### src/rtl/scpad_pkg.sv
// ---------------------------------------------------------------------------
// scpad_pkg
// Shared definitions for the scratchpad tile walker and the swizzle stage.
//   NUM_COLS       : number of scratchpad banks (power of two)
//   ROW_IDX_WIDTH  : width of a scratchpad row address / row extent
//   COL_IDX_WIDTH  : width of a column index / column extent
//   TAG_WIDTH      : width of the request id carried on every beat
//   walker_state_t : walker FSM encoding
//   tile_req_t     : one tile-access request as seen by the swizzle side
// ---------------------------------------------------------------------------
package scpad_pkg;

    localparam int NUM_COLS      = 32;
    localparam int ROW_IDX_WIDTH = 10;
    localparam int COL_IDX_WIDTH = $clog2(NUM_COLS);
    localparam int TAG_WIDTH     = 4;

    typedef enum logic {
        IDLE = 1'b0,
        WALK = 1'b1
    } walker_state_t;

    typedef struct packed {
        logic [ROW_IDX_WIDTH-1:0] spad_addr;
        logic [ROW_IDX_WIDTH-1:0] num_rows;
        logic [COL_IDX_WIDTH-1:0] num_cols;
        logic                     row_or_col;
        logic [TAG_WIDTH-1:0]     tag;
    } tile_req_t;

endpackage

### src/rtl/scpad_tile_walker.sv
// ---------------------------------------------------------------------------
// scpad_tile_walker
// Accepts one tile-access request and emits one beat per tile row
// (row-major) or per tile column (column-major) towards the swizzle stage.
// Every out_* signal comes straight from a flop.
//
// Handshake rule (both sides): a transfer happens on a rising CLK edge where
// valid && ready are both high. A producer holds valid and its payload
// stable until the transfer; out_valid never depends on out_ready.
//
// Ports:
//   CLK, RST         : clock, synchronous active-high reset
//   req_*            : request channel (base row, extents minus one,
//                      orientation 1=row-major/0=column-major, tag)
//   out_*            : beat channel (swizzle-stage inputs plus out_last)
//   busy             : walker is in WALK (also the FSM state observation)
//   err_clamp        : one-cycle pulse when a column-major num_rows was clamped
// ---------------------------------------------------------------------------
module scpad_tile_walker
    import scpad_pkg::*;
#(
    parameter int NUM_COLS      = scpad_pkg::NUM_COLS,
    parameter int ROW_IDX_WIDTH = scpad_pkg::ROW_IDX_WIDTH,
    parameter int COL_IDX_WIDTH = $clog2(NUM_COLS),
    parameter int TAG_WIDTH     = scpad_pkg::TAG_WIDTH
) (
    input  logic                     CLK,
    input  logic                     RST,
    input  logic                     req_valid,
    output logic                     req_ready,
    input  logic [ROW_IDX_WIDTH-1:0] req_spad_addr,
    input  logic [ROW_IDX_WIDTH-1:0] req_num_rows,
    input  logic [COL_IDX_WIDTH-1:0] req_num_cols,
    input  logic                     req_row_or_col,
    input  logic [TAG_WIDTH-1:0]     req_tag,
    output logic                     out_valid,
    input  logic                     out_ready,
    output logic [ROW_IDX_WIDTH-1:0] out_spad_addr,
    output logic [ROW_IDX_WIDTH-1:0] out_row_id,
    output logic [COL_IDX_WIDTH-1:0] out_col_id,
    output logic [ROW_IDX_WIDTH-1:0] out_num_rows,
    output logic [COL_IDX_WIDTH-1:0] out_num_cols,
    output logic                     out_row_or_col,
    output logic [TAG_WIDTH-1:0]     out_tag,
    output logic                     out_last,
    output logic                     busy,
    output logic                     err_clamp
);

    localparam logic [ROW_IDX_WIDTH-1:0] MAX_COL_ROWS = ROW_IDX_WIDTH'(NUM_COLS - 1);

    walker_state_t            state, state_n;
    logic [ROW_IDX_WIDTH-1:0] cnt, cnt_n;
    logic                     out_valid_n, out_last_n, err_clamp_n;
    logic [ROW_IDX_WIDTH-1:0] out_spad_addr_n, out_row_id_n, out_num_rows_n;
    logic [COL_IDX_WIDTH-1:0] out_col_id_n, out_num_cols_n;
    logic                     out_row_or_col_n;
    logic [TAG_WIDTH-1:0]     out_tag_n;

    logic                     fire, last_fire, accept, clamp;
    logic [ROW_IDX_WIDTH-1:0] cnt_inc, req_extent, cur_extent;

    always_comb begin
        fire       = out_valid && out_ready;
        last_fire  = fire && out_last;
        req_ready  = (state == IDLE) || last_fire;
        accept     = req_valid && req_ready;
        clamp      = !req_row_or_col && (req_num_rows > MAX_COL_ROWS);
        cnt_inc    = cnt + 1'b1;
        // Extent of the walk: rows for row-major, columns for column-major.
        req_extent = req_row_or_col ? req_num_rows : ROW_IDX_WIDTH'(req_num_cols);
        cur_extent = out_row_or_col ? out_num_rows : ROW_IDX_WIDTH'(out_num_cols);
    end

    always_comb begin
        state_n          = state;
        cnt_n            = cnt;
        out_valid_n      = out_valid;
        out_last_n       = out_last;
        out_spad_addr_n  = out_spad_addr;
        out_row_id_n     = out_row_id;
        out_col_id_n     = out_col_id;
        out_num_rows_n   = out_num_rows;
        out_num_cols_n   = out_num_cols;
        out_row_or_col_n = out_row_or_col;
        out_tag_n        = out_tag;
        err_clamp_n      = 1'b0;

        if (accept) begin
            // Covers both a fresh start from IDLE and a back-to-back tile
            // taken on the final beat of the previous one.
            state_n          = WALK;
            cnt_n            = '0;
            out_valid_n      = 1'b1;
            out_last_n       = (req_extent == '0);
            out_spad_addr_n  = req_spad_addr;
            out_row_id_n     = '0;
            out_col_id_n     = '0;
            out_num_rows_n   = clamp ? MAX_COL_ROWS : req_num_rows;
            out_num_cols_n   = req_num_cols;
            out_row_or_col_n = req_row_or_col;
            out_tag_n        = req_tag;
            err_clamp_n      = clamp;
        end else if (last_fire) begin
            state_n     = IDLE;
            out_valid_n = 1'b0;
            out_last_n  = 1'b0;
        end else if (fire) begin
            cnt_n        = cnt_inc;
            out_row_id_n = out_row_or_col ? cnt_inc : '0;
            out_col_id_n = out_row_or_col ? '0 : cnt_inc[COL_IDX_WIDTH-1:0];
            out_last_n   = (cnt_inc == cur_extent);
        end
    end

    always_ff @(posedge CLK) begin
        if (RST) begin
            state          <= IDLE;
            cnt            <= '0;
            out_valid      <= 1'b0;
            out_last       <= 1'b0;
            out_spad_addr  <= '0;
            out_row_id     <= '0;
            out_col_id     <= '0;
            out_num_rows   <= '0;
            out_num_cols   <= '0;
            out_row_or_col <= 1'b0;
            out_tag        <= '0;
            err_clamp      <= 1'b0;
        end else begin
            state          <= state_n;
            cnt            <= cnt_n;
            out_valid      <= out_valid_n;
            out_last       <= out_last_n;
            out_spad_addr  <= out_spad_addr_n;
            out_row_id     <= out_row_id_n;
            out_col_id     <= out_col_id_n;
            out_num_rows   <= out_num_rows_n;
            out_num_cols   <= out_num_cols_n;
            out_row_or_col <= out_row_or_col_n;
            out_tag        <= out_tag_n;
            err_clamp      <= err_clamp_n;
        end
    end

    assign busy = (state != IDLE);

endmodule

### config.mk
export PLATFORM = ihp-sg13g2
export DESIGN_NAME = scpad_tile_walker
export DESIGN_NICKNAME = d
export VERILOG_FILES = /design/src/rtl/scpad_pkg.sv /design/src/rtl/scpad_tile_walker.sv
export SDC_FILE = /design/constraint.sdc
export NUM_CORES = 1
export LEC_CHECK = 0
export ABC_AREA = 1
export BUFFER_PORTS_ARGS = -buffer_cell sg13g2_buf_2
export CORE_UTILIZATION = 57
export DETAILED_ROUTE_END_ITERATION = 6
export HOLD_SLACK_MARGIN = 0.1
export PLACE_DENSITY_LB_ADDON = 0.15
export RECOVER_POWER = 50
export SLEW_MARGIN = 10
export SYNTH_ARGS = -nofsm -noshare
export SYNTH_HDL_FRONTEND = slang
export SYNTH_SLANG_ARGS = --single-unit
### constraint.sdc
create_clock -name CLK -period 2.3 [get_ports CLK]
set_input_delay 0.23 -clock CLK [delete_from_list [all_inputs] [get_ports CLK]]
set_output_delay 0.23 -clock CLK [all_outputs]
set_load 0.03 [all_outputs]
Word-level counts from Yosys, hierarchy flattened
Cells that the tools add are included.
Widths: inputs -> output; s select.
{"block": "op_classes", "eq_ne": 1, "magnitude_cmp": 1, "n_addsub": 1, "muxes": 10, "bitwise_logic": 3, "reduce_logical": 12}
{"op": "$mux 10", "count": 4}
{"op": "$add 10x1->10 const B", "count": 1}
{"op": "$eq 10x10->1", "count": 1}
{"op": "$gt 10x5->1 const B", "count": 1}
{"op": "$logic_not 10->1", "count": 1}
{"op": "$mux 1", "count": 5}
{"op": "$mux 5", "count": 1}
{"op": "$logic_and 1x1->1", "count": 4}
{"op": "$reduce_or 2->1", "count": 2}
{"op": "$not 1->1", "count": 3}
{"op": "$reduce_bool 3->1", "count": 1}
{"op": "$reduce_and 2->1", "count": 1}
{"op": "$reduce_bool 2->1", "count": 1}
{"op": "$logic_not 1->1", "count": 1}
{"op": "$logic_or 1x1->1", "count": 1}
{"block": "word_totals", "ff_bits": 58, "wordCells": 39}

Depth between registers and ports, before layout
Gate-level depths: netlist of the first run.
{"block": "depth", "depth_word": 6, "ltp_mapped": 13, "depth_no_buf": 13}

Worst setup path after synthesis of the first run
No wires, ideal clock.
{"block": "synth_path", "kind": "reg2reg", "start": "register out_last", "end": "register out_num_cols[0]", "path_buffers": 1, "required_time_ns": 2.170, "t_arrival_ns": 1.208, "stages_incl_launch_ff": 8, "slack_ns": 0.962, "path_cell_list": "dfrbpq_1 > a21oi_1 > inv_1 > nand2_1 > nor2_2 > inv_1 > buf_1 > o21ai_1"}
{"block": "synth_between", "elab_chain_cells": 3}
{"item": "start, declared", "line": "scpad_tile_walker.sv:45", "source": "output logic out_last,"}
{"item": "start signal, assigned", "line": "scpad_tile_walker.sv:134", "source": "out_last <= out_last_n;"}
{"item": "$logic_and 1x1->1", "line": "scpad_tile_walker.sv:65", "source": "last_fire = fire && out_last;"}
{"item": "$logic_or 1x1->1", "line": "scpad_tile_walker.sv:66", "source": "req_ready = (state == IDLE) || last_fire;"}
{"item": "named net req_ready", "line": "scpad_tile_walker.sv:30", "source": "output logic req_ready,"}
{"item": "$logic_and 1x1->1", "line": "scpad_tile_walker.sv:67", "source": "accept = req_valid && req_ready;"}
{"item": "end signal, assigned", "line": "scpad_tile_walker.sv:139", "source": "out_num_cols <= out_num_cols_n;"}
{"item": "end, declared", "line": "scpad_tile_walker.sv:42", "source": "output logic [COL_IDX_WIDTH-1:0] out_num_cols,"}
The timed path passes the listed nets, and every way through them passes these cells.
A chain may end at the register's enable or synchronous reset.

Final worst setup path of the first run
{"block": "layout_path", "start": "register cnt[0]", "end": "register out_last"}
{"block": "layout_between", "elab_chain_cells": 5}
{"item": "start, declared", "line": "scpad_tile_walker.sv:53", "source": "logic [ROW_IDX_WIDTH-1:0] cnt, cnt_n;"}
{"item": "start signal, assigned", "line": "scpad_tile_walker.sv:132", "source": "cnt <= cnt_n;"}
{"item": "$add 10x1->10", "line": "scpad_tile_walker.sv:69", "source": "cnt_inc = cnt + 1'b1;"}
{"item": "$eq 10x10->1", "line": "scpad_tile_walker.sv:112", "source": "out_last_n = (cnt_inc == cur_extent);"}
{"item": "$mux 1", "line": "scpad_tile_walker.sv:108", "source": "end else if (fire) begin"}
{"item": "$mux 1", "line": "scpad_tile_walker.sv:104", "source": "end else if (last_fire) begin"}
{"item": "$mux 1", "line": "scpad_tile_walker.sv:89", "source": "if (accept) begin"}
Every way passes these cells. The select of a mux whose other input is x is not followed.

==> flow_summary.toml, run 1 <==
[sta]
worst_slew_pin_slew_ns = 0.322
grt_setup_unrepaired = "no"
final_max_slew_viol_count = 0
maxSlewHeadroom = 0.872
skew_ns = 0.00389
hold_violations = 0
tns_ns = 0
layout_setup_ws_ns = 0.863
max_freq_ghz = 0.696
fin_crit_ns = 1.44
finalSetupViolCount = 0
period_share = 0.625
drv_fanout = 1

[synthesis]
synth_top_area_cell = "dfrbpq_1"
synth_compound_area_frac = 0.131
ys_seq_area_frac = 0.559
syn_area_per_cell_um2 = 15.1
synth_ff_type = "dfrbpq_1"
synth_xor_area_frac = 0.0200
yosys.area.top_type_share = 0.559
synth_mux_area_frac = 0
yosys_warnings = 1
yosys-top-cells-area = "dfrbpq_1 (56%), nand2_1 (11%), o21ai_1 (8.2%), inv_1 (5.5%), a21oi_1 (3.6%)"
netlist-cell-type-count = 25
synthCells = 336
ys_ff_latch = 58
synth_comb_area_leader = "simple AND/OR/NAND/NOR gates"
syn_area_mm2 = 0.00509
yosysMostFrequentCell = "nand2_1"
synth_simple_gate_area_frac = 0.217
netlist_top_cells_count = "nand2_1 (80), dfrbpq_1 (58), inv_1 (51)"

[worst_setup_path]
critPathMaxStageDelay_ns = 0.26
path_common_cell = "nand2_2"
rrSetupSlack_ns = 0.86
r2r_start = "cnt[0]"
cp.buffers_inverters = 0
cp_cell_sequence = "nand2_2 -> nor2b_2 -> nand4_1 -> nor3_2 -> nand2_2 -> nand2_2 -> nand3_1 -> nand2_1 -> nand3_1 -> a21oi_1"
rr_worst_depth = 10
crit_arrival_ns = 1.64
cp_top_family = "simple AND/OR/NAND/NOR gates"
crit_type = "flip-flop to flip-flop"
worst_setup_path_start_kind = "flip-flop"
cp.required_ns = 2.50
endpoint_kind = "flip-flop"
crit_fanout = 6
r2r-end = "out_last"
slowest_stage = "dfrbpq_1"

[cells_and_area]
drive_above_1_share = 0.106
final_nets = 558
final_area_mm2 = 0.00698
register_area_mm2 = 0.00284
final_cells = 528
fillers = 369
antennaDiodeCount = 0
multi_input_area_mm2 = 0.00187
area_growth_pct = 37.3

[power]
cellLeakagePower_uw = 0.140
power.density_mw_per_mm2 = 354
total_power_uw = 2470
irDropWorstVdd_mv = 4.30

[min_path]
worstHoldEndpoint = "out_num_rows[7]"
hold_depth = 3
holdCritPathClass = "input port to flip-flop"
hold_start = "req_num_rows[7]"

[clock_network]
tritoncts = "built"
clk_latency_ns = 0.33
numCtsBuffers = 17
post-cts-setup-buffer-count = 0
cts.sinks = 58
max-clock-path-buffers = 2
clkTransAtPathRegs_ns = 0.03
cts-htree-levels = 4
cts_root_buf = "buf_4"

[outcome]
status = "finished with violations"
violations = "max-fanout violations"

[route]
dr_wl_metal3_um = 4380
dr_total_vias = 2799
ant_nets = 0
drtIter0Drc = 194
via_per_inst = 5.30
route.final.wire_length_um = 11600
drt-metal2-wl_um = 6360
routedWlPerCell_um = 22.0
wl_metal4_um = 859
firstDrtPassIters = 5
route.detailed.drc = 0

[floorplan]
dieArea_mm2 = 0.0168
num_tap_cells = 0
start_util = 0.596
rows = 24
dieWidth_um = 129
fp.coreArea_mm2 = 0.00853
die_h_um = 129
boundaryPins = 84

[placed_design]
post_dp_cell_area_mm2 = 0.00628
dp_cells = 482
hpwl_um = 8270
gp_congestion = 0.553
io_buffers = 83
post-place-ws_ns = 0.809

[global_routing]
gr-total-overflow = 0
grtUsageTotal = 0.0998
grt_max_degree = 17
grt_pass1_wl_um = 17900
grt_antenna_before_repair = 0
grt_pass1_vias = 2784

[flow_run]
max_cap_violations = 0
[where the power goes]
group          total [uW]  switching, uW  internal [uW]
Clock                 826            295            530
Combinational         214            139           75.3
Sequential           1430           17.8           1410
[sequential cells by signal (all words and copies together), names as in the netlist]
register and cells:
err_clamp 1, out_row_id 10, out_tag 4, out_num_rows 10, out_num_cols 5, busy 1
out_col_id 5, out_last 1, out_row_or_col 1, out_spad_addr 10, cnt 10
[final cells by class]
class | instances | share of cell area
clock buffer | 17 | 0.0561
timing repair buffer | 122 | 0.165
tie | 58 | 0.0603
sequential | 58 | 0.407
multi-input combinational | 216 | 0.267
inverter | 51 | 0.0398
clock inverter | 6 | 0.00468
[cell families (layout without fill, tap and decap cells)]
logic type,Yosys count,in the layout
AOI/OAI and AO/OA,72,72
buffers and inverters,61,196
and+or+nand+nor,137,137
DFF,58,58
other,1,58
xor gates and xnor gates,7,7
[metrics by stage]
step	utilization	hold WS, ns
2_1_floorplan	-	0.283
3_3_place_gp	0.736	0.278
3_5_place_dp	0.736	0.282
4_1_cts	0.828	0.100
5_1_grt	0.818	0.0998
6_report	0.818	0.120
[routing by layer]
layer / vias up / share of wire / track usage
Metal5: - / 0 / 0
Metal4: 0 / 0.074 / 0.00515
Metal3: 125 / 0.38 / 0.140
Metal2: 1227 / 0.55 / 0.271
Metal1: 1447 / - / -
[layout by cell type (no fill, tap or decap), drive strengths merged]
cell	count
a21o	1
a21oi	20
a22oi	5
and2	1
buf	116
dfrbpq	58
dlygate4sd3	23
inv	57
nand2	83
nand2b	4
nand3	17
nand3b	1
nand4	3
nor2	20
nor2b	2
nor3	3
nor4	3
o21ai	46
tiehi	58
xnor2	6
xor2	1
[worst max-delay path by stage]
stage	start	endpoint	slack (ns)	cells after the start
6_report	cnt[0]	out_last	0.86	10
3_3_place_gp	out_ready	out_col_id[4]	0.85	9
4_1_cts	busy	out_col_id[4]	0.87	8
2_1_floorplan	out_last	out_num_cols[0]	0.96	7
5_1_grt	cnt[0]	out_last	0.69	10
3_5_place_dp	out_ready	out_col_id[4]	0.81	9
[tightest hold or removal path, cell delays in order]
cell	delay (ns)
buf_2	0.07
inv_1	0.05
o21ai_1	0.06
[timing repair]
action	CTS	global route
endpoints found under the hold margin	22	1
hold buffers	22	1
setup endpoints to repair	0	0
resized for setup	0	0
Power figures use the tool's default switching activity.
==> inputs of run 2 (changes only) <==
--- a/config.mk
+++ b/config.mk
@@ -7,7 +7,7 @@
 export LEC_CHECK = 0
 export ABC_AREA = 1
 export BUFFER_PORTS_ARGS = -buffer_cell sg13g2_buf_2
-export CORE_UTILIZATION = 57
+export CORE_UTILIZATION = 53
 export DETAILED_ROUTE_END_ITERATION = 6
 export HOLD_SLACK_MARGIN = 0.1
 export PLACE_DENSITY_LB_ADDON = 0.15
==> constraint.sdc (replaced) <==
create_clock -name CLK -period 1.4 [get_ports CLK]
set_input_delay 0.14 -clock CLK [delete_from_list [all_inputs] [get_ports CLK]]
set_output_delay 0.14 -clock CLK [all_outputs]
set_load 0.03 [all_outputs]
==> flow_summary.toml, run 2 (synthesis results as in run 1) <==
[outcome]
status = "finished with violations"
violations = "max-fanout violations"

[global_routing]
grt_busiest_layer = "Metal2"
use_metal2 = 0.246
gr-total-overflow = 0
grt_antenna_before_repair = 0
grt_pass1_vias = 2775
grt_max_degree = 17
grtUsageTotal = 0.0893
grtUsagemetal3 = 0.126
grtUsagemetal4 = 0.00107
grt_pass1_wl_um = 17500

[worst_setup_path]
r2r-end = "out_last"
r2r_start = "cnt[0]"
crit_fanout = 6
endpoint_kind = "flip-flop"
worst_setup_path_start_kind = "flip-flop"
endpoint = "out_last"
crit_arrival_ns = 1.49
rrSetupSlack_ns = 0.12
crit_type = "flip-flop to flip-flop"
cp.required_ns = 1.60
rr_worst_depth = 11
worstSetupStartpoint = "cnt[0]"

[cells_and_area]
final_area_mm2 = 0.00720
area_growth_pct = 41.7
antennaDiodeCount = 0
layout_commonest_cell = "nand2_1"
final_nets = 574
fillers = 418
final_cells = 544
drive_above_1_share = 0.116
final_cell_mix = "nand2_1 (80), buf_1 (71), tiehi (58), dfrbpq_1 (56), inv_1 (55)"

[power]
total_power_uw = 4060
p_clk_frac = 0.330
cellLeakagePower_uw = 0.169
power_frac_seq = 0.579
irDropWorstVdd_mv = 5.23
power.density_mw_per_mm2 = 564
combPwrFrac = 0.091
switchingPower_uw = 724
swShare = 0.178
p_int_uw = 3340

[clock_network]
numCtsBuffers = 17
clkTransAtPathRegs_ns = 0.03
cts.sinks = 58
cts_root_buf = "buf_4"
tritoncts = "built"
clk_latency_ns = 0.32
max-clock-path-buffers = 2
cts-htree-levels = 4

[route]
dr_total_vias = 2763
drtIter0Drc = 144
route.final.wire_length_um = 11200
routedWlPerCell_um = 20.6
route.detailed.drc = 0
ant_nets = 0
firstDrtPassIters = 4
via_per_inst = 5.08

[sta]
grt_setup_unrepaired = "no"
hold_violations = 0
skew_ns = 0.00288
final_max_slew_viol_count = 0
layout_setup_ws_ns = 0.116
fin_crit_ns = 1.28
period_share = 0.917
max_freq_ghz = 0.779
worst_slew_pin_slew_ns = 0.288
maxSlewHeadroom = 0.885
tns_ns = 0
finalSetupViolCount = 0
drv_fanout = 1

[flow_run]
max_cap_violations = 0

[placed_design]
gp_congestion = 0.547
post-place-ws_ns = 0.104
dp_cells = 486
post_dp_cell_area_mm2 = 0.00631
io_buffers = 83
hpwl_um = 8280

[floorplan]
dieArea_mm2 = 0.0177
start_util = 0.552
rows = 25
fp.coreArea_mm2 = 0.00921
dieWidth_um = 133
num_tap_cells = 0
die_h_um = 133
boundaryPins = 84

[min_path]
hold_start = "out_ready"
holdCritPathClass = "input port to flip-flop"
run 2: how the worst min path moves through the flow:
stage	depth (start not counted)	end	slack (ns)
final	6	out_last	0.18
after detailed placement	2	out_row_id[9]	0.28
after global routing	6	out_last	0.19
after floorplan	1	busy	0.19
after global placement	2	out_row_id[7]	0.28
after CTS	6	out_last	0.17
run 2: stage by stage:
step	util	hold WS (ns)
2_1_floorplan	-	0.193
3_3_place_gp	0.685	0.277
3_5_place_dp	0.685	0.280
4_1_cts	0.790	0.170
5_1_grt	0.782	0.189
6_report	0.782	0.179
run 2: critical path, stage by stage (launching register included):
cell	delay, ns
dfrbpq_2	0.22
nand2_2	0.08
nor2b_2	0.09
nand3_1	0.16
nand2b_1	0.12
nand2_1	0.06
nand2b_1	0.04
nor2b_1	0.10
nand3_1	0.07
nor2_1	0.07
nand3_1	0.08
a21oi_1	0.07
run 2: metal layers:
layer   wire length (um)  vias up
Metal3              4440       82
Metal2              6220     1199
Metal4               504        2
Metal1                 -     1480
Metal5                16        -
run 2: power groups by stage:
stage,Clock [uW],Combinational (uW),Sequential [uW]
after floorplan,0,134,2420
final,1340,369,2350
after global placement,0,314,2370
after CTS,1360,376,2350
after detailed placement,0,318,2370
after global routing,1440,405,2360
run 2: what timing repair did:
| item | 4_1_cts | 5_1_grt |
|---|---|---|
| hold buffers | 33 | 0 |
| setup buffers | 0 | 2 |
| hold endpoints to repair | 32 | 0 |
| resized for setup | 0 | 5 |
| endpoints found under the setup margin | 0 | 12 |
run 2: layout make-up:
class | count | area [um2] | area share
clock inverters | 6 | 32.7 | 0.00453
repair buffers | 138 | 1360 | 0.189
multi-input cells | 216 | 1870 | 0.260
clock buffers | 17 | 392 | 0.0544
tie cells | 58 | 421 | 0.0584
inverters | 51 | 281 | 0.0390
flip-flops and latches | 58 | 2840 | 0.395
==> inputs of run 3 (changes only) <==
==> constraint.sdc (replaced) <==
create_clock -name CLK -period 1.28 [get_ports CLK]
set_input_delay 0.128 -clock CLK [delete_from_list [all_inputs] [get_ports CLK]]
set_output_delay 0.128 -clock CLK [all_outputs]
set_load 0.03 [all_outputs]
==> flow_summary.toml, run 3 (synthesis results as in run 1) <==
[floorplan]
fp.coreArea_mm2 = 0.00921
dieArea_mm2 = 0.0177
rows = 25
boundaryPins = 84
start_util = 0.552
dieWidth_um = 133
die_h_um = 133
num_tap_cells = 0

[placed_design]
post-place-ws_ns = 0.0284
io_buffers = 83
gp_congestion = 0.542
hpwl_um = 8460

[cells_and_area]
area_growth_pct = 43.1
drive_above_1_share = 0.129
final_nets = 582
antennaDiodeCount = 0
final_cell_mix = "nand2_1 (80), buf_1 (72), tiehi (58), inv_1 (56), dfrbpq_1 (54)"
layout_commonest_cell = "nand2_1"

[worst_setup_path]
r2r_start = "cnt[2]"
crit_arrival_ns = 1.44
crit_fanout = 4
r2r-end = "out_last"
endpoint_kind = "flip-flop"
slowest_stage = "dfrbpq_2"
critPathMaxStageDelay_ns = 0.20
path_common_cell = "nand3_1"
cp.required_ns = 1.49
rrSetupSlack_ns = 0.04
crit_type = "flip-flop to flip-flop"
cp_cell_sequence = "nor2b_2 -> nand4_1 -> buf_2 -> nand3_1 -> nand2_1 -> nor2b_1 -> nand3_1 -> nor2_1 -> nand3_1 -> a21oi_1"
worst_setup_path_start_kind = "flip-flop"
rr_worst_depth = 10

[route]
ant_nets = 0
wl_metal4_um = 406
drt-metal2-wl_um = 6710
via_per_inst = 5.11
drtIter0Drc = 220
firstDrtPassIters = 4
route.final.wire_length_um = 11800
routedWlPerCell_um = 21.3
dr_total_vias = 2821
dr_wl_metal3_um = 4630
route.detailed.drc = 0

[sta]
worst_slew_pin_slew_ns = 0.327
layout_setup_ws_ns = 0.0449
hold_violations = 0
tns_ns = 0
maxSlewHeadroom = 0.870
skew_ns = 0.00405
period_share = 0.965
grt_setup_unrepaired = "yes"
drv_fanout = 1
finalSetupViolCount = 0
max_freq_ghz = 0.810
whs_ns = 0.165
final_max_slew_viol_count = 0
fin_crit_ns = 1.24

[outcome]
status = "finished with violations"
violations = "max-fanout violations"

[clock_network]
cts_root_buf = "buf_4"
cts-htree-levels = 4
clk_latency_ns = 0.33
cts.sinks = 58
numCtsBuffers = 17
tritoncts = "built"
clkTransAtPathRegs_ns = 0.03
max-clock-path-buffers = 2

[global_routing]
grt_antenna_before_repair = 0
grt_pass1_wl_um = 18000
grt_max_degree = 17
grt_pass1_vias = 2773
gr-total-overflow = 0
grtUsageTotal = 0.0941

[min_path]
holdCritPathClass = "input port to flip-flop"
hold_start = "out_ready"
hold_depth = 6
worstHoldEndpoint = "out_last"

[power]
cellLeakagePower_uw = 0.164
irDropWorstVdd_mv = 6.73
power.density_mw_per_mm2 = 613

[flow_run]
max_cap_violations = 0
[run 3: cell types whose count changed in the layout (fill, tap and decap cells not counted), sizes merged]
cell	before	now
buf	122	130
[run 3: area by class of cell]
class                           instances  area (um2)
Clock buffer                           17         392
Clock inverter                          6        32.7
Fill cell                             425        1930
Inverter                               51         279
Multi-Input combinational cell        216        1870
Sequential cell                        58        2850
Tie cell                               58         421
Timing Repair Buffer                  146        1430
[run 3: worst max-delay path by stage]
| stage | startpoint | endpoint | cells after the start |
|---|---|---|---|
| 2_1_floorplan | out_last | out_num_cols[0] | 7 |
| 3_3_place_gp | cnt[0] | out_last | 10 |
| 3_5_place_dp | cnt[0] | out_last | 10 |
| 4_1_cts | cnt[0] | out_last | 10 |
| 5_1_grt | cnt[0] | out_last | 11 |
| 6_report | cnt[2] | out_last | 10 |
[run 3: repair_timing]
item / CTS / global route
gates resized for setup: 0 / 10
endpoints found under the setup margin: 1 / 39
hold buffers: 33 / 0
pin swaps: 1 / 5
setup buffers: 0 / 4
endpoints found under the hold margin: 33 / 0
[run 3: through the flow]
| step | std cells | total power (uW) | utilization | cell area (um2) |
|---|---|---|---|---|
| CTS | 548 | 4490 | 0.795 | 7320 |
| global placement | 492 | 2940 | 0.691 | 6360 |
| global route | 552 | 4610 | 0.790 | 7280 |
| floorplan | 393 | 2800 | - | 5500 |
| finish | 552 | 4460 | 0.790 | 7280 |
| detailed placement | 492 | 2950 | 0.691 | 6360 |
[run 3: report_power, final]
part / total (uW) / switching [uW] / internal, uW
sequential: 2570 / 30.8 / 2540
combinational: 413 / 253 / 160
clock: 1480 / 523 / 953
[run 3: per-layer routing]
layer / track usage / share of wire
Metal2: 0.257 / 0.57
Metal3: 0.135 / 0.39
Metal4: 0 / 0.035
Metal5: 0 / 0
[run 3: critical path, delay by kind of cell, from the launching register on]
family,cells,cell delay [ns]
flops,1,0.20
simple gates,8,0.71
buf+inv,1,0.14
compound gates,1,0.07
